--- src/rtl/sequential_multiplier.sv ---
// Shift-and-add multiplier, signed or unsigned, one iteration per clock.
// Optional macro SEQUENTIAL_MULTIPLIER_EARLY_EXIT_EN stops RUN once the multiplier shift register empties.
module sequential_multiplier #(
  parameter int BITS = 8
) (
  input  logic              i_clock,
  input  logic              i_reset,
  input  logic              i_start,
  input  logic              i_signed,
  input  logic [BITS-1:0]   i_multiplicand,
  input  logic [BITS-1:0]   i_multiplier,
  output logic              o_busy,
  output logic              o_finished,
  output logic [2*BITS-1:0] o_product,
  output logic [1:0]        o_state
);

  localparam int CW = $clog2(BITS + 1);

  typedef enum logic [1:0] {
    S_IDLE = 2'd0,
    S_RUN  = 2'd1,
    S_DONE = 2'd2
  } state_t;

  state_t              r_state;
  logic [BITS-1:0]     r_mcand;
  logic [BITS-1:0]     r_mplier;
  logic [2*BITS-1:0]   r_acc;
  logic [CW-1:0]       r_count;
  logic                r_neg;

  logic [BITS-1:0]     w_mcand_mag;
  logic [BITS-1:0]     w_mplier_mag;
  logic [BITS:0]       w_sum;
  logic [2*BITS-1:0]   w_acc_next;
  logic [2*BITS-1:0]   w_aligned;
  logic [2*BITS-1:0]   w_negated;
  logic                w_last;

  // Magnitude of the most negative value still fits in BITS unsigned bits.
  assign w_mcand_mag  = (i_signed & i_multiplicand[BITS-1]) ? (~i_multiplicand + BITS'(1))
                                                            : i_multiplicand;
  assign w_mplier_mag = (i_signed & i_multiplier[BITS-1]) ? (~i_multiplier + BITS'(1))
                                                          : i_multiplier;

  assign w_sum      = {1'b0, r_acc[2*BITS-1:BITS]} + (r_mplier[0] ? {1'b0, r_mcand} : '0);
  assign w_acc_next = {w_sum, r_acc[BITS-1:1]};

`ifdef SEQUENTIAL_MULTIPLIER_EARLY_EXIT_EN
  // The partial product sits r_count bits too high when RUN ends early.
  assign w_last    = (r_count == CW'(1)) || (r_mplier[BITS-1:1] == '0);
  assign w_aligned = r_acc >> r_count;
`else
  assign w_last    = (r_count == CW'(1));
  assign w_aligned = r_acc;
`endif

  assign w_negated = ~w_aligned + (2*BITS)'(1);
  assign o_state   = r_state;

  always_ff @(posedge i_clock) begin
    if (i_reset) begin
      r_state    <= S_IDLE;
      r_mcand    <= '0;
      r_mplier   <= '0;
      r_acc      <= '0;
      r_count    <= '0;
      r_neg      <= 1'b0;
      o_busy     <= 1'b0;
      o_finished <= 1'b0;
      o_product  <= '0;
    end else begin
      o_finished <= 1'b0;
      case (r_state)
        S_IDLE: begin
          if (i_start) begin
            r_mcand  <= w_mcand_mag;
            r_mplier <= w_mplier_mag;
            r_neg    <= i_signed & (i_multiplicand[BITS-1] ^ i_multiplier[BITS-1]);
            r_count  <= CW'(BITS);
            r_acc    <= '0;
            o_busy   <= 1'b1;
            r_state  <= S_RUN;
          end
        end
        S_RUN: begin
          r_acc    <= w_acc_next;
          r_mplier <= r_mplier >> 1;
          r_count  <= r_count - CW'(1);
          if (w_last) r_state <= S_DONE;
        end
        S_DONE: begin
          // Negating a zero magnitude yields zero, so no -0 can appear.
          o_product  <= r_neg ? w_negated : w_aligned;
          o_busy     <= 1'b0;
          o_finished <= 1'b1;
          r_state    <= S_IDLE;
        end
        default: r_state <= S_IDLE;
      endcase
    end
  end

endmodule

--- config.mk ---
export PLATFORM = ihp-sg13g2
export DESIGN_NAME = sequential_multiplier
export DESIGN_NICKNAME = d
export VERILOG_FILES = /design/src/rtl/sequential_multiplier.sv
export SDC_FILE = /design/constraint.sdc
export NUM_CORES = 1
export LEC_CHECK = 0
export ABC_AREA = 1
export BUFFER_PORTS_ARGS = -buffer_cell sg13g2_buf_1
export CORE_MARGIN = 24
export CORE_UTILIZATION = 45
export DETAILED_ROUTE_END_ITERATION = 6
export GPL_TIMING_DRIVEN = 1
export MAX_ROUTING_LAYER = Metal4
export PLACE_DENSITY = 0.76
export SLEW_MARGIN = 30
export SYNTH_ARGS = -nofsm -noshare
export SYNTH_HDL_FRONTEND = slang
export SYNTH_SLANG_ARGS = --single-unit
--- constraint.sdc ---
create_clock -name i_clock -period 1.69 [get_ports i_clock]
set_input_delay 0.2535 -clock i_clock [delete_from_list [all_inputs] [get_ports i_clock]]
set_output_delay 0.2535 -clock i_clock [all_outputs]
set_load 0.05 [all_outputs]
--- ihp-sg13g2_excerpts/config.mk ---
# From ihp-sg13g2/config.mk (excerpt)
# A value set with ?= is a default, which the design's own settings replace.
export DONT_USE_CELLS += \
sg13g2_lgcp_1 \
sg13g2_sighold \
sg13g2_slgcp_1 \
sg13g2_dfrbp_2
export MIN_ROUTING_LAYER    ?= Metal2
export MAX_ROUTING_LAYER    ?= Metal5
--- ihp-sg13g2_excerpts/tech.lef ---
# From ihp-sg13g2/lef/sg13g2_tech.lef (excerpt)
LAYER Metal1
  TYPE ROUTING ;
  DIRECTION HORIZONTAL ;
  PITCH 0.42 ;
  WIDTH 0.16 ;
END Metal1
LAYER Metal2
  TYPE ROUTING ;
  DIRECTION VERTICAL ;
  PITCH 0.48 ;
  WIDTH 0.20 ;
END Metal2
LAYER Metal3
  TYPE ROUTING ;
  DIRECTION HORIZONTAL ;
  PITCH 0.42 ;
  WIDTH 0.20 ;
END Metal3
LAYER Metal4
  TYPE ROUTING ;
  DIRECTION VERTICAL ;
  PITCH 0.48 ;
  WIDTH 0.20 ;
END Metal4
LAYER Metal5
  TYPE ROUTING ;
  DIRECTION HORIZONTAL ;
  PITCH 0.42 ;
  WIDTH 0.20 ;
END Metal5
# From ihp-sg13g2/lef/sg13g2_stdcell.lef (excerpt)
SITE CoreSite
  CLASS CORE ;
  SIZE 0.48 BY 3.78 ;
END CoreSite
--- ihp-sg13g2_excerpts/setRC.tcl ---
# From ihp-sg13g2/setRC.tcl (excerpt)
# kohm/um and pF/um, for estimates until the routed wires are extracted.
set_layer_rc -layer Metal2 -resistance 2.53519E-03 -capacitance 1.69121E-04
set_layer_rc -layer Metal3 -resistance 1.54329E-03 -capacitance 1.82832E-04
set_layer_rc -layer Metal4 -resistance 6.31424E-04 -capacitance 1.66454E-04
set_layer_rc -layer Metal5 -resistance 6.84051E-04 -capacitance 8.57431E-05
set_wire_rc -signal -resistance 2.07259E-03 -capacitance 1.73072E-04
set_wire_rc -clock -resistance 2.48603E-03 -capacitance 1.44812E-04
--- ihp-sg13g2_excerpts/cells.lib ---
/* An excerpt, not the whole library; the values are those that the flow read. Cells: for some kinds
   of gate, the type with the most total area after synthesis (run 1). It also covers part of the
   worst setup path after synthesis (run 1). Delay tables are given for some arcs of that path. The
   other tables are samples, cut to their first index points. Everything else is left out. */
/* ihp-sg13g2/lib/sg13g2_stdcell_typ_1p20V_25C.lib */
library (sg13g2_stdcell_typ_1p20V_25C) {
  delay_model : table_lookup;
  capacitive_load_unit (1,pf);
  leakage_power_unit : "1pW";
  time_unit : "1ns";
  voltage_unit : "1V";
  nom_temperature : 25;
  nom_voltage : 1.2;
  operating_conditions (sg13g2_stdcell_typ_1p20V_25C) {
    process : 1;
    temperature : 25;
    voltage : 1.2;
  }
  power_lut_template (POWER_7x7ds1) {
    variable_1 : input_transition_time;
    variable_2 : total_output_net_capacitance;
  }
  lu_table_template (TIMING_DELAY_7x7ds1) {
    variable_1 : input_net_transition;
    variable_2 : total_output_net_capacitance;
  }
  power_lut_template (passive_POWER_7x1ds1) {
    variable_1 : input_transition_time;
  }
  cell (sg13g2_a21oi_1) {
    area : 9.072;
    cell_leakage_power : 114.477;
    pin (Y) {
      direction : "output";
      function : "!((A1*A2)+B1)";
      internal_power () {
        related_pin : "B1";
        rise_power (POWER_7x7ds1) {
          index_1 ("0.0186, 0.0966");
          index_2 ("0.001, 0.0234, 0.039");
          values ( \
            "0.00220478, 0.00264468, 0.0026041", \
            "0.00214634, 0.00240001, 0.00244723" \
          );
        }
      }
    }
    pin (A1) {
      direction : "input";
      capacitance : 0.00301392;
    }
    pin (A2) {
      direction : "input";
      capacitance : 0.00304949;
    }
    pin (B1) {
      direction : "input";
      capacitance : 0.00287829;
    }
  }
  cell (sg13g2_dfrbpq_1) {
    area : 48.9888;
    cell_leakage_power : 510.516;
    pin (Q) {
      direction : "output";
      function : "IQ";
    }
    pin (CLK) {
      direction : "input";
      capacitance : 0.00276968;
      internal_power () {
        rise_power (passive_POWER_7x1ds1) {
          index_1 ("0.0186, 0.0966");
          values ( \
            "0.0110468, 0.0106605" \
          );
        }
      }
    }
    pin (D) {
      direction : "input";
      capacitance : 0.00141962;
    }
    pin (RESET_B) {
      direction : "input";
      capacitance : 0.00508666;
    }
    ff (IQ,IQN) {
      clear : "RESET_B'";
      clocked_on : "CLK";
      next_state : "D";
    }
  }
  cell (sg13g2_nand3_1) {
    area : 9.072;
    pin (Y) {
      direction : "output";
      function : "!(A*B*C)";
      timing () {
        related_pin : "B";
        timing_sense : negative_unate;
        timing_type : combinational;
        cell_fall (TIMING_DELAY_7x7ds1) {
          index_1 ("0.0186, 0.0966, 0.174, 0.3294, 0.6408, 1.263, 2.5074");
          index_2 ("0.001, 0.0234, 0.039, 0.0648, 0.108, 0.18, 0.3");
          values ( \
            "0.0533148, 0.188643, 0.281644, 0.435409, 0.692412, 1.12095, 1.83511", \
            "0.0793009, 0.223065, 0.316535, 0.470481, 0.727995, 1.15692, 1.87092", \
            "0.0964369, 0.254611, 0.349713, 0.504202, 0.761771, 1.19054, 1.9057", \
            "0.119542, 0.308527, 0.411013, 0.569884, 0.82877, 1.25777, 1.97299", \
            "0.151558, 0.395689, 0.514605, 0.689952, 0.960926, 1.39386, 2.10871", \
            "0.19783, 0.52577, 0.675432, 0.886294, 1.19177, 1.65365, 2.38264", \
            "0.268195, 0.709684, 0.911292, 1.18024, 1.55747, 2.09096, 2.88425" \
          );
        }
      }
    }
    pin (A) {
      direction : "input";
      capacitance : 0.00287977;
    }
    pin (B) {
      direction : "input";
      capacitance : 0.00300949;
    }
    pin (C) {
      direction : "input";
      capacitance : 0.00297917;
    }
  }
  cell (sg13g2_o21ai_1) {
    area : 9.072;
    cell_leakage_power : 126.64;
    pin (Y) {
      direction : "output";
      function : "!((A1+A2)*B1)";
      timing () {
        related_pin : "A1";
        timing_sense : negative_unate;
        timing_type : combinational;
        cell_rise (TIMING_DELAY_7x7ds1) {
          index_1 ("0.0186, 0.0966, 0.174, 0.3294, 0.6408, 1.263, 2.5074");
          index_2 ("0.001, 0.0234, 0.039, 0.0648, 0.108, 0.18, 0.3");
          values ( \
            "0.0668415, 0.223627, 0.330984, 0.508018, 0.804765, 1.29807, 2.12143", \
            "0.0953483, 0.256032, 0.363672, 0.540956, 0.837477, 1.33134, 2.15476", \
            "0.113884, 0.283765, 0.391799, 0.569293, 0.86581, 1.36012, 2.18272", \
            "0.14018, 0.334521, 0.447091, 0.626565, 0.923634, 1.41808, 2.24234", \
            "0.177062, 0.419033, 0.545726, 0.737104, 1.04045, 1.5361, 2.35958", \
            "0.230108, 0.545586, 0.69841, 0.92049, 1.25197, 1.76604, 2.59242", \
            "0.311662, 0.729801, 0.929623, 1.20332, 1.59581, 2.17108, 3.04503" \
          );
        }
      }
    }
    pin (A1) {
      direction : "input";
      capacitance : 0.00337155;
    }
    pin (A2) {
      direction : "input";
      capacitance : 0.0033406;
    }
    pin (B1) {
      direction : "input";
      capacitance : 0.00320963;
    }
  }
}
* After elaboration in Yosys (flattened, before gate mapping)
Cells that the tools add are included.
** Storage, ports and cells
- Register bits :: 57
- Input bits :: 20
- Output and inout bits :: 20
- Word-level logic and storage cells :: 49
** Cells by class
- Add/subtract/negate cells :: 5
- Eq/ne operators :: 5
- Multiplexer cells :: 16
- Bitwise operators :: 7
- Reduce and logical (&&, ||, !) cells :: 7
** Operators by type and width (number)
- 16-bit 2-to-1 mux :: 2
- 8-bit 2-to-1 mux :: 4
- 16-bit one-hot mux with 2 select lines :: 1
- 16-bit by 1-bit adder with 16-bit output, second input constant :: 1
- 8-bit by 1-bit adder with 8-bit output, second input constant :: 2
- 16-bit inverter :: 1
- 8-bit inverter :: 2
- 8-bit one-hot mux with 2 select lines :: 1
- 8-bit by 8-bit adder with 9-bit output :: 1
- 4-bit one-hot mux with 2 select lines :: 1
- 2-bit AND reduction :: 4
- 4-bit by 1-bit == test with 1-bit output, second input constant :: 1
- 2-bit 2-to-1 mux :: 2
- 4-bit 2-to-1 mux :: 1
- 2-bit inequality test, second input constant :: 2
- 2-bit one-hot mux with 2 select lines :: 1
- 2-bit nonzero test :: 2
- 4-bit by 1-bit subtractor with 4-bit output, second input constant :: 1
- 1-bit bitwise AND :: 3
- 2-bit by 1-bit == test with 1-bit output, second input constant :: 1
- 2-bit == test, second input constant :: 1
- 2-bit logical NOT :: 1
- 1-bit 2-to-1 mux :: 2
- 1-bit one-hot mux with 2 select lines :: 1
- 1-bit XOR :: 1

* Longest topological paths before layout
Gate-level depths: netlist (run 1).
- Word-level depth :: 5
- Depth in mapped cells :: 16
- Gate-level depth less buffers :: 15

* Least setup slack after synthesis (run 1)
Ideal clock, no wire load.
- Path type :: register -> register
- From :: register r_mplier[0]
- To :: register r_acc[15]
- Library setup time :: 0.117 ns
- Arrival :: 1.204 ns
- Required time :: 1.573 ns
- Setup slack :: 0.369 ns
- Stages on the path, launching flop included :: 17
- Path buffers :: 1
- Period minus slack after synthesis :: 1.321 ns
- Cells stage by stage :: dfrbpq_1 -> buf_8 -> nand3_1 -> o21ai_1 -> nand2_1 -> nand2_2 -> nand2_2 -> nand2_2 -> nand2_2 -> nand2_2 -> nand2_2 -> nand2_2 -> nand2_2 -> nand2_2 -> nand2_2 -> nand2_1 -> a21o_1
** On the way
- Cells in the longest elaborated chain, start to end :: 3
** Ends and longest elaborated chain
- start, declared :: line 28 : logic [BITS-1:0] r_mplier;
- start signal, assigned :: line 79 : r_mplier <= w_mplier_mag;
- start signal, assigned :: line 89 : r_mplier <= r_mplier >> 1;
- 8-bit 2-to-1 mux :: line 47 : assign w_sum = {1'b0, r_acc[2*BITS-1:BITS]} + (r_mplier[0] ? {1'b0, r_mcand} : '0);
- 8-bit by 8-bit adder with 9-bit output :: line 47
- 16-bit one-hot mux with 2 select lines :: line 75 : case (r_state)
- end signal, assigned :: line 88 : r_acc <= w_acc_next;
- end, declared :: line 29 : logic [2*BITS-1:0] r_acc;
No other way between the ends.
A chain may end at the register's enable or synchronous reset.

* Worst setup path after layout (run 1)
- From :: register r_mplier[0]
- To :: register r_acc[14]
Same word-level chain as after synthesis.

* Use of the excerpt's cells after synthesis (run 1)
** Cells by type
- dfrbpq_1 :: number 57, area 2792.4 um2
- a21oi_1 :: number 58, area 526.2 um2
- o21ai_1 :: number 50, area 453.6 um2
- nand3_1 :: number 18, area 163.3 um2
- other types (23) :: number 198, area 1743.3 um2
- all cells :: number 381, area 5678.8 um2

* Slew, load and delay along the worst setup path after synthesis (run 1)
Ideal clock, no wire load.
** Launch
- Path type :: register -> register
- Clock arrival at the launching flip-flop :: 0.0000 ns
** Arc by arc
- dfrbpq_1 :: arc CLK->Q, transitions rise->rise, slew at the input 0.0000 ns, fanout 1, output load 0.0087 pF, arc delay 0.1698 ns
- buf_8 :: arc A->X, transitions rise->rise, slew at the input 0.0467 ns, fanout 8, output load 0.0253 pF, arc delay 0.0791 ns
- nand3_1 :: arc B->Y, transitions rise->fall, slew at the input 0.0273 ns, fanout 4, output load 0.0124 pF, arc delay 0.1258 ns
- o21ai_1 :: arc A1->Y, transitions fall->rise, slew at the input 0.1322 ns, fanout 3, output load 0.0094 pF, arc delay 0.1656 ns
- nand2_1 :: arc A->Y, transitions rise->fall, slew at the input 0.1352 ns, fanout 1, output load 0.0055 pF, arc delay 0.0842 ns
- nand2_2 :: arc A->Y, transitions fall->rise, slew at the input 0.0635 ns, fanout 3, output load 0.0121 pF, arc delay 0.0506 ns
- nand2_2 :: arc A->Y, transitions rise->fall, slew at the input 0.0520 ns, fanout 1, output load 0.0055 pF, arc delay 0.0475 ns
- nand2_2 :: arc A->Y, transitions fall->rise, slew at the input 0.0404 ns, fanout 3, output load 0.0122 pF, arc delay 0.0435 ns
- nand2_2 :: arc A->Y, transitions rise->fall, slew at the input 0.0521 ns, fanout 1, output load 0.0055 pF, arc delay 0.0475 ns
- nand2_2 :: arc A->Y, transitions fall->rise, slew at the input 0.0403 ns, fanout 3, output load 0.0122 pF, arc delay 0.0434 ns
- nand2_2 :: arc A->Y, transitions rise->fall, slew at the input 0.0518 ns, fanout 1, output load 0.0055 pF, arc delay 0.0474 ns
- nand2_2 :: arc A->Y, transitions fall->rise, slew at the input 0.0403 ns, fanout 3, output load 0.0122 pF, arc delay 0.0434 ns
- nand2_2 :: arc A->Y, transitions rise->fall, slew at the input 0.0518 ns, fanout 2, output load 0.0083 pF, arc delay 0.0542 ns
- nand2_2 :: arc A->Y, transitions fall->rise, slew at the input 0.0481 ns, fanout 1, output load 0.0057 pF, arc delay 0.0352 ns
- nand2_2 :: arc A->Y, transitions rise->fall, slew at the input 0.0429 ns, fanout 2, output load 0.0057 pF, arc delay 0.0452 ns
- nand2_1 :: arc A->Y, transitions fall->rise, slew at the input 0.0340 ns, fanout 1, output load 0.0027 pF, arc delay 0.0321 ns
- a21o_1 :: arc A1->X, transitions rise->rise, slew at the input 0.0355 ns, fanout 1, output load 0.0014 pF, arc delay 0.0898 ns
** End of the path
- Arrival :: 1.2043 ns
- Required time :: 1.5734 ns
- Setup slack :: 0.3691 ns

==> reports/results.ini, run 1 <==
[sta]
drv_fanout=1
timing.slew.headroom=0.8604
rsz0062_at_grt=false
slew_viol_final=0
fin_skew_ns=0.003649
setup_viol=0
tightestPinTransition_ns=0.3500
fmaxAchievable_mhz=681.2
min_period_ns=1.468
fin_setup_tns_ns=0
post-route-period-util=0.8687
finalHoldViolCount=0

[drt]
via_count=2753
wl_um=9906
drt-metal2-wl_um=5046
top_layer_used=Metal4
wl_metal4_um=338
post-route-drc-count=0
ant_nets=0
detail_route.vias_per_cell=5.430
drt-pass1-iter-count=4
first_iter_violations=158
dr_wl_metal3_um=4521
wl_per_cell_um=19.54

[synth]
yosysWarningCount=1
syn_area_per_cell_um2=14.91
yosysTopAreaCellShare=0.4917
ys_seq_area_frac=0.4917
netlist_area_mm2=0.005679
yosysTopAreaCell=dfrbpq_1
synthDistinctLibCells=27
yosys-top-cells-area=dfrbpq_1, a21oi_1, o21ai_1, nand2_1, nor2_1
syn_inst=381
ys_ff_latch=57

[outcome]
violations=fanout limit
run_status=finished with violations

[worst_setup_path]
slowest_delay_ns=0.23
crit_arrival_ns=1.67
crit_cells=14
crit_buf_inv=0
cp_slowest_cell=dfrbpq_1
reg2regPathDepth=14
worstSetupStartpointType=flop
end_kind=flop
crit_path_cell_trace=nand3_1, o21ai_1, nand2_1, nand2_2, nand2_2, nand2_2, nand2_2, nand2_2, nand2_2, nand2_2, nand2_2, nand3_1, nand3_1, a21oi_1
path_delay_family=simple AND/OR/NAND/NOR gates
crit_top_cell=nand2_2
required_ns=1.89
worstSetupPathType=flop to flop
path_max_fanout=7

[grt]
antenna_found_initial=0
grt_max_degree=17
overflow=0
grt_pass1_wl_um=16150
track_usage=0.07600
grt_pass1_vias=2691

[clock_network]
root_buffer=buf_4
h-tree-depth=4
cts_resized=0
clock_latency_ns=0.33
cts_tree=done
numCtsBuffers=17
cts-hold-fix-buffers=0
cts_sinks=57
cts_post_setup_buffers_inserted=0
path_clk_slew_ns=0.03
clock_path_buffers=2

[final_layout]
instances_no_fill=507
drive_above_1_share=0.07298
area_growth_pct=20.06
num_antenna_cells=0
final_nets=522

[die]
start_util=0.4612
core-area_mm2=0.01231
die_height_um=160.3
die_area_mm2=0.02571
dieWidth_um=160.3
pin_count=40
num_rows=29
nWellTaps=0

[min_path]
hold_class=input port to flop
min_path_cells=3

[power_and_ir_drop]
ir_worst_vdd_uv=4214
p_leak_nw=370.0
power_density_mw_per_mm2=513.1

[placement]
dp.cells=483
io_buffers=39
place_hpwl_um=7750
place_congestion=0.6135

[flow_run]
cap_violations=0

power by group:
part	switching [mW]	internal, mW	total (mW)
Clock	0.400	0.724	1.12
Combinational	0.253	0.118	0.371
Sequential	0.0525	1.95	2.00
final cells by class:
type	count	area [µm²]
inverter	27	148.8
sequential	57	2792
tie	57	413.7
clock inverter	7	38.10
clock buffer	17	391.9
timing repair buffer	62	451.8
multi-input combinational	280	2582
fill	718	5494
cell usage in the layout (no fill, tap or decap), types with 6 or more instances in the layout:
cell / synthesis / final
buf_1: 12 / 61
a21oi_1: 58 / 58
dfrbpq_1: 57 / 57
tiehi: 1 / 57
nand2_1: 53 / 53
o21ai_1: 50 / 50
inv_1: 26 / 33
nor2_1: 28 / 28
nand3_1: 18 / 18
buf_8: 1 / 16
xnor2_1: 12 / 12
nand2b_1: 10 / 10
nand2_2: 10 / 10
a22oi_1: 8 / 8
xor2_1: 7 / 7
nor2b_1: 6 / 6
routing by layer:
layer	global-route usage	up-vias
Metal1	-	1506
Metal4	0	0
Metal3	0.08620	46
Metal5	-	-
Metal2	0.1388	1201
cell usage after synthesis, drive strengths merged:
| master | count |
|---|---|
| a21o | 3 |
| a21oi | 58 |
| a22oi | 8 |
| and2 | 3 |
| buf | 16 |
| dfrbpq | 57 |
| inv | 27 |
| nand2 | 63 |
| nand2b | 13 |
| nand3 | 18 |
| nand3b | 3 |
| nor2 | 32 |
| nor2b | 6 |
| nor3 | 3 |
| o21ai | 50 |
| or2 | 1 |
| tiehi | 1 |
| xnor2 | 12 |
| xor2 | 7 |
worst reg2reg max path: stages, from the launching register on:
cell,delay [ns]
dfrbpq_1,0.23
nand3_1,0.19
o21ai_1,0.19
nand2_1,0.09
nand2_2,0.06
nand2_2,0.05
nand2_2,0.05
nand2_2,0.05
nand2_2,0.05
nand2_2,0.05
nand2_2,0.05
nand2_2,0.06
nand3_1,0.05
nand3_1,0.10
a21oi_1,0.07
per-stage QoR:
stage	utilization	cell area [µm²]	setup slack (ns)	power [mW]	hold WS (ns)
global route	0.5538	6819	0.02532	3.648	0.09761
detailed placement	0.5189	6389	0.2281	2.390	0.2799
global placement	0.5189	6389	0.3200	2.376	0.2771
finish	0.5538	6819	0.2219	3.498	0.1241
floorplan	-	6086	0.3691	2.289	0.2736
CTS	0.5538	6819	0.2115	3.527	0.1104
worst paths after layout:
check | startpoint | end | slack [ns]
worst min register to register | o_product[8]$_SDFFE_PP0P_ | o_product[8]$_SDFFE_PP0P_ | 0.28
worst max-delay path | r_mplier[0]$_SDFFE_PP0P_ | r_acc[14]$_SDFFE_PP0P_ | 0.22
worst max register to register | r_mplier[0]$_SDFFE_PP0P_ | r_acc[14]$_SDFFE_PP0P_ | 0.22
worst min-delay path | i_multiplicand[7] | r_mcand[7]$_SDFFE_PP0P_ | 0.12
registers in the layout (all words and copies together) (netlist names):
signal and count:
o_state 2, r_acc 16, r_mplier 8, o_busy 1, r_mcand 8, r_count 4, o_finished 1, o_product 16
r_neg 1
cells by family after synthesis:
| kind of cell | count (synthesis) | share of synthesized area |
|---|---|---|
| DFF | 57 | 0.4917 |
| xor gates and xnor gates | 19 | 0.04856 |
| and+or+nand+nor | 142 | 0.2115 |
| other | 1 | 0.001278 |
| buffers and inverters | 43 | 0.05240 |
| AOI/OAI and AO/OA | 119 | 0.1945 |
Note: power is estimated with default switching activity, not from simulation.
==> run 2: changes to the inputs <==
- CELL_PAD_IN_SITES_DETAIL_PLACEMENT: unset -> 0
- CELL_PAD_IN_SITES_GLOBAL_PLACEMENT: unset -> 1
- PLACE_DENSITY: 0.76 -> 0.91
==> run 2 against run 1 <==
Effect of this change: the flow still finishes with violations (fanout limit); via count shrank 1.7%; worst setup slack lost 0.046 ns; first-iteration DRC count shrank 28%; cell count shrank 0.20%; largest cell class unchanged; largest power group unchanged.
==> reports/results.ini, run 2 (synthesis gave the netlist of run 1 again) <==
[final_layout]
fillers=738
regArea_mm2=0.002792
final_nets=521
fin_area_mm2=0.006826
area_growth_pct=20.19
multi_input_area_mm2=0.002582
mostFrequentLayoutCells=a21oi_1, buf_1, dfrbpq_1, tiehi, nand2_1
drive_above_1_share=0.07708
instances_no_fill=506
final_util=0.5544
num_antenna_cells=0
top_regs=o_product x16, r_acc x16

[clock_network]
cts-hold-fix-buffers=0
cts_tree=done
clock_path_buffers=2
h-tree-depth=4
root_buffer=buf_4
cts_resized=0
path_clk_slew_ns=0.03
cts_sinks=57
clock_latency_ns=0.34
numCtsBuffers=17
cts_post_setup_buffers_inserted=0

[power_and_ir_drop]
ir_worst_vdd_uv=12400
power_density_mw_per_mm2=513.2
p_leak_nw=366.4
p_total_mw=3.503

[die]
die_height_um=160.3
core-area_mm2=0.01231
dieWidth_um=160.3
die_area_mm2=0.02571
start_util=0.4612
pin_count=40
num_rows=29
nWellTaps=0

[worst_setup_path]
path_max_fanout=7
end_kind=flop
worstSetupStartpointType=flop
required_ns=1.91
crit_arrival_ns=1.73
worstSetupPathType=flop to flop

[grt]
grt_pass1_vias=2838
grt_pass1_wl_um=16390
track_usage=0.07616
antenna_found_initial=0
grt_max_degree=17
overflow=0

[drt]
wl_per_cell_um=19.42
wl_um=9826
drt-pass1-iter-count=4
first_iter_violations=114
via_count=2707
detail_route.vias_per_cell=5.350
ant_nets=0
post-route-drc-count=0

[sta]
rsz0062_at_grt=false
fin_setup_tns_ns=0
fin_skew_ns=0.006876
hold_ws_ns=0.1107
min_period_ns=1.514
timing.final.ws_setup_ns=0.1761
finalHoldViolCount=0
setup_viol=0
tightestPinTransition_ns=0.3433
drv_fanout=1
fmaxAchievable_mhz=660.5
post-route-period-util=0.8958
slew_viol_final=0
timing.slew.headroom=0.8631

[placement]
io_buffers=39
place_congestion=0.6272
dp.cells=482
dpl_worst_slack_ns=0.2258
place_hpwl_um=7865
placed_area_mm2=0.006396

[outcome]
violations=fanout limit
run_status=finished with violations

[flow_run]
cap_violations=0

[min_path]
hold_class=input port to flop

-- run 2: changes by cell type in the layout (fill, tap and decap cells not counted) --
cell / delta
buf_4: +2
buf_1: -3
-- run 2: area by class of cell --
cell class,count,area share
inverters,27,0.02180
repair buffers,61,0.06725
multi-input cells,280,0.3783
tie cells,57,0.06061
flip-flops and latches,57,0.4091
clock buffers,17,0.05742
clock inverters,7,0.005582
-- run 2: layer usage --
| layer | up-vias | track usage | routed length (µm) |
|---|---|---|---|
| Metal5 | - | - | 0 |
| Metal1 | 1507 | - | - |
| Metal3 | 30 | 0.08998 | 4466 |
| Metal2 | 1170 | 0.1344 | 5253 |
| Metal4 | 0 | 0 | 106 |
-- run 2: worst max-delay path, cell delays in order (launching register included) --
cell and delay [ns]:
dfrbpq_1 0.21, buf_1 0.16, a21oi_1 0.10, o21ai_1 0.16
nand2_1 0.10, nand2_2 0.06, nand2_2 0.05, nand2_2 0.05
nand2_2 0.06, nand2_2 0.06, nand2_2 0.06, nand2_2 0.05
nand2_2 0.06, nand2_2 0.04, nand2_2 0.05, nand2_1 0.04
a21o_1 0.09
-- run 2: worst paths after layout --
| kind | slack (ns) | endpoint | from | cells past startpoint |
|---|---|---|---|---|
| min reg2reg | 0.29 | o_product[5]$_SDFFE_PP0P_ | o_product[5]$_SDFFE_PP0P_ | 2 |
| max | 0.18 | r_acc[15]$_SDFFE_PP0P_ | r_mplier[0]$_SDFFE_PP0P_ | 16 |
| min | 0.11 | r_mcand[7]$_SDFFE_PP0P_ | i_multiplicand[7] | 3 |
| max reg2reg | 0.18 | r_acc[15]$_SDFFE_PP0P_ | r_mplier[0]$_SDFFE_PP0P_ | 16 |
-- run 2: power breakdown --
group | total [mW] | internal [mW] | switching, mW
combinational | 0.378 | 0.123 | 0.255
sequential | 2.00 | 1.95 | 0.0482
clock | 1.13 | 0.725 | 0.401
==> run 3: changes to the inputs <==
- BUFFER_PORTS_ARGS: -buffer_cell sg13g2_buf_1 -> -buffer_cell sg13g2_buf_2
- GPL_ROUTABILITY_DRIVEN: unset -> 0
- clock period: 1.69 -> 1.5 ns (I/O delays scaled with it)
==> run 3 against run 2 <==
Effect of this change: the run still ends with fanout limit unresolved; worst setup slack got worse by 0.14 ns; sequential share of layout area decreased by 0.92 points; clock skew down 0.0024 ns; core utilization grew 1.4 points; critical endpoint is now o_product[15]$_SDFFE_PP0P_.
==> reports/results.ini, run 3 (synthesis gave the netlist of run 1 again) <==
[final_layout]
num_antenna_cells=0
top_regs=o_product x16, r_acc x16
area_growth_pct=23.13
regArea_mm2=0.002796
final_nets=533
multi_input_area_mm2=0.002586
mostFrequentLayoutCells=a21oi_1, tiehi, dfrbpq_1
final_util=0.5679
fillers=703
instances_no_fill=518
drive_above_1_share=0.1544
final_common_cell=a21oi_1

[worst_setup_path]
reg2regPathDepth=14
worstSetupStartpoint=r_acc[1]$_SDFFE_PP0P_
crit_arrival_ns=1.68
crit_top_cell=nor2_2
path_delay_family=simple AND/OR/NAND/NOR gates
crit_buf_inv=0
r2r-end=o_product[15]$_SDFFE_PP0P_
path_max_fanout=4
r2r_setup_slack_ns=0.03
required_ns=1.71
end_kind=flop
worstSetupStartpointType=flop
cp_slowest_cell=dfrbpq_2
worstSetupPathType=flop to flop
regToRegStartpoint=r_acc[1]$_SDFFE_PP0P_
crit_path_cell_trace=nor2_2, nand3_1, nor2_2, nand2b_2, nor2_2, nand2b_2, nor2_2, nand2b_2, nor3_2, nand3_1, nand2_2, nand3_1, nand2_1, o21ai_1
slowest_delay_ns=0.20

[clock_network]
cts_sinks=57
clock_path_buffers=2
path_clk_slew_ns=0.03
cts-hold-fix-buffers=0
h-tree-depth=4
root_buffer=buf_4
numCtsBuffers=17
clock_latency_ns=0.33
cts_tree=done

[die]
start_util=0.4612
num_rows=29
pin_count=40
core-area_mm2=0.01231
dieWidth_um=160.3
die_area_mm2=0.02571
die_height_um=160.3
nWellTaps=0

[min_path]
min_path_cells=3
whs_endpoint=r_mcand[7]$_SDFFE_PP0P_
hold_class=input port to flop
worstHoldStart=i_multiplicand[7]

[grt]
antenna_found_initial=0
grt_pass1_vias=2782
grt_max_degree=17
overflow=0
track_usage=0.07568
grt_pass1_wl_um=15930

[power_and_ir_drop]
p_leak_nw=364.8
power_density_mw_per_mm2=565.3
ir_worst_vdd_uv=14490

[sta]
setup_viol=0
fin_setup_tns_ns=0
tightestPinTransition_ns=0.4084
timing.slew.headroom=0.8371
slew_viol_final=0
min_period_ns=1.466
fmaxAchievable_mhz=682.2
post-route-period-util=0.9772
finalHoldViolCount=0
drv_fanout=1
timing.final.ws_setup_ns=0.03418
rsz0062_at_grt=true
fin_skew_ns=0.004466

[placement]
io_buffers=39
place_hpwl_um=7574
dp.cells=484
dpl_worst_slack_ns=0.02382

[outcome]
run_status=finished with violations
violations=fanout limit

[drt]
post-route-drc-count=0
first_iter_violations=140
via_count=2733
wl_um=9764
drt-pass1-iter-count=4
ant_nets=0
wl_per_cell_um=18.85
detail_route.vias_per_cell=5.276

[flow_run]
cap_violations=0

[run 3: changes by cell type in the layout (fill, tap and decap cells not counted)]
cell	change
dfrbpq_1	-2
nand2_1	-1
buf_4	-2
nand2_2	+1
buf_1	-26
dfrbpq_2	+2
buf_2	+39
buf_8	+1
[run 3: how the worst max path moves through the flow]
stage               depth (start not counted)                         end
global route                               14  o_product[15]$_SDFFE_PP0P_
finish                                     14  o_product[15]$_SDFFE_PP0P_
floorplan                                  16      r_acc[15]$_SDFFE_PP0P_
CTS                                        14  o_product[15]$_SDFFE_PP0P_
global placement                           14  o_product[14]$_SDFFE_PP0P_
detailed placement                         14  o_product[15]$_SDFFE_PP0P_
[run 3: cell type report]
cell class | instances | area share
Timing Repair Buffer | 73 | 0.08848
Tie cell | 57 | 0.05916
Sequential cell | 57 | 0.3998
Inverter | 27 | 0.02128
Multi-Input combinational cell | 280 | 0.3697
Clock inverter | 7 | 0.005449
Clock buffer | 17 | 0.05605
[run 3: worst min-delay path: stages]
cell and delay (ns):
buf_2 0.06, nand2_1 0.04, a21oi_1 0.05
[run 3: repair_timing]
item                                    CTS  global route
endpoints found under the setup margin    0             6
gates resized for setup                   0             3
setup buffers                             0            10
[run 3: power breakdown]
part           switching [mW]  internal [mW]
clock network           0.449          0.816
registers              0.0587           2.20
logic                   0.284          0.148
[run 3: per-stage QoR]
stage / hold WS, ns / area [µm²] / total power [mW]
after global routing: 0.06294 / 6993 / 4.135
final: 0.07881 / 6993 / 3.953
after floorplan: 0.2736 / 6086 / 2.579
after detailed placement: 0.2788 / 6483 / 2.704
after global placement: 0.2757 / 6483 / 2.695
after CTS: 0.06662 / 6913 / 3.982
[run 3: per-layer routing]
layer | routed length, µm | global-route usage | part of all wire | vias to the layer above
Metal1 | - | - | - | 1528
Metal5 | 0 | - | 0 | -
Metal3 | 4560 | 0.08836 | 0.47 | 45
Metal2 | 4936 | 0.1341 | 0.51 | 1160
Metal4 | 267 | 0.0008740 | 0.027 | 0
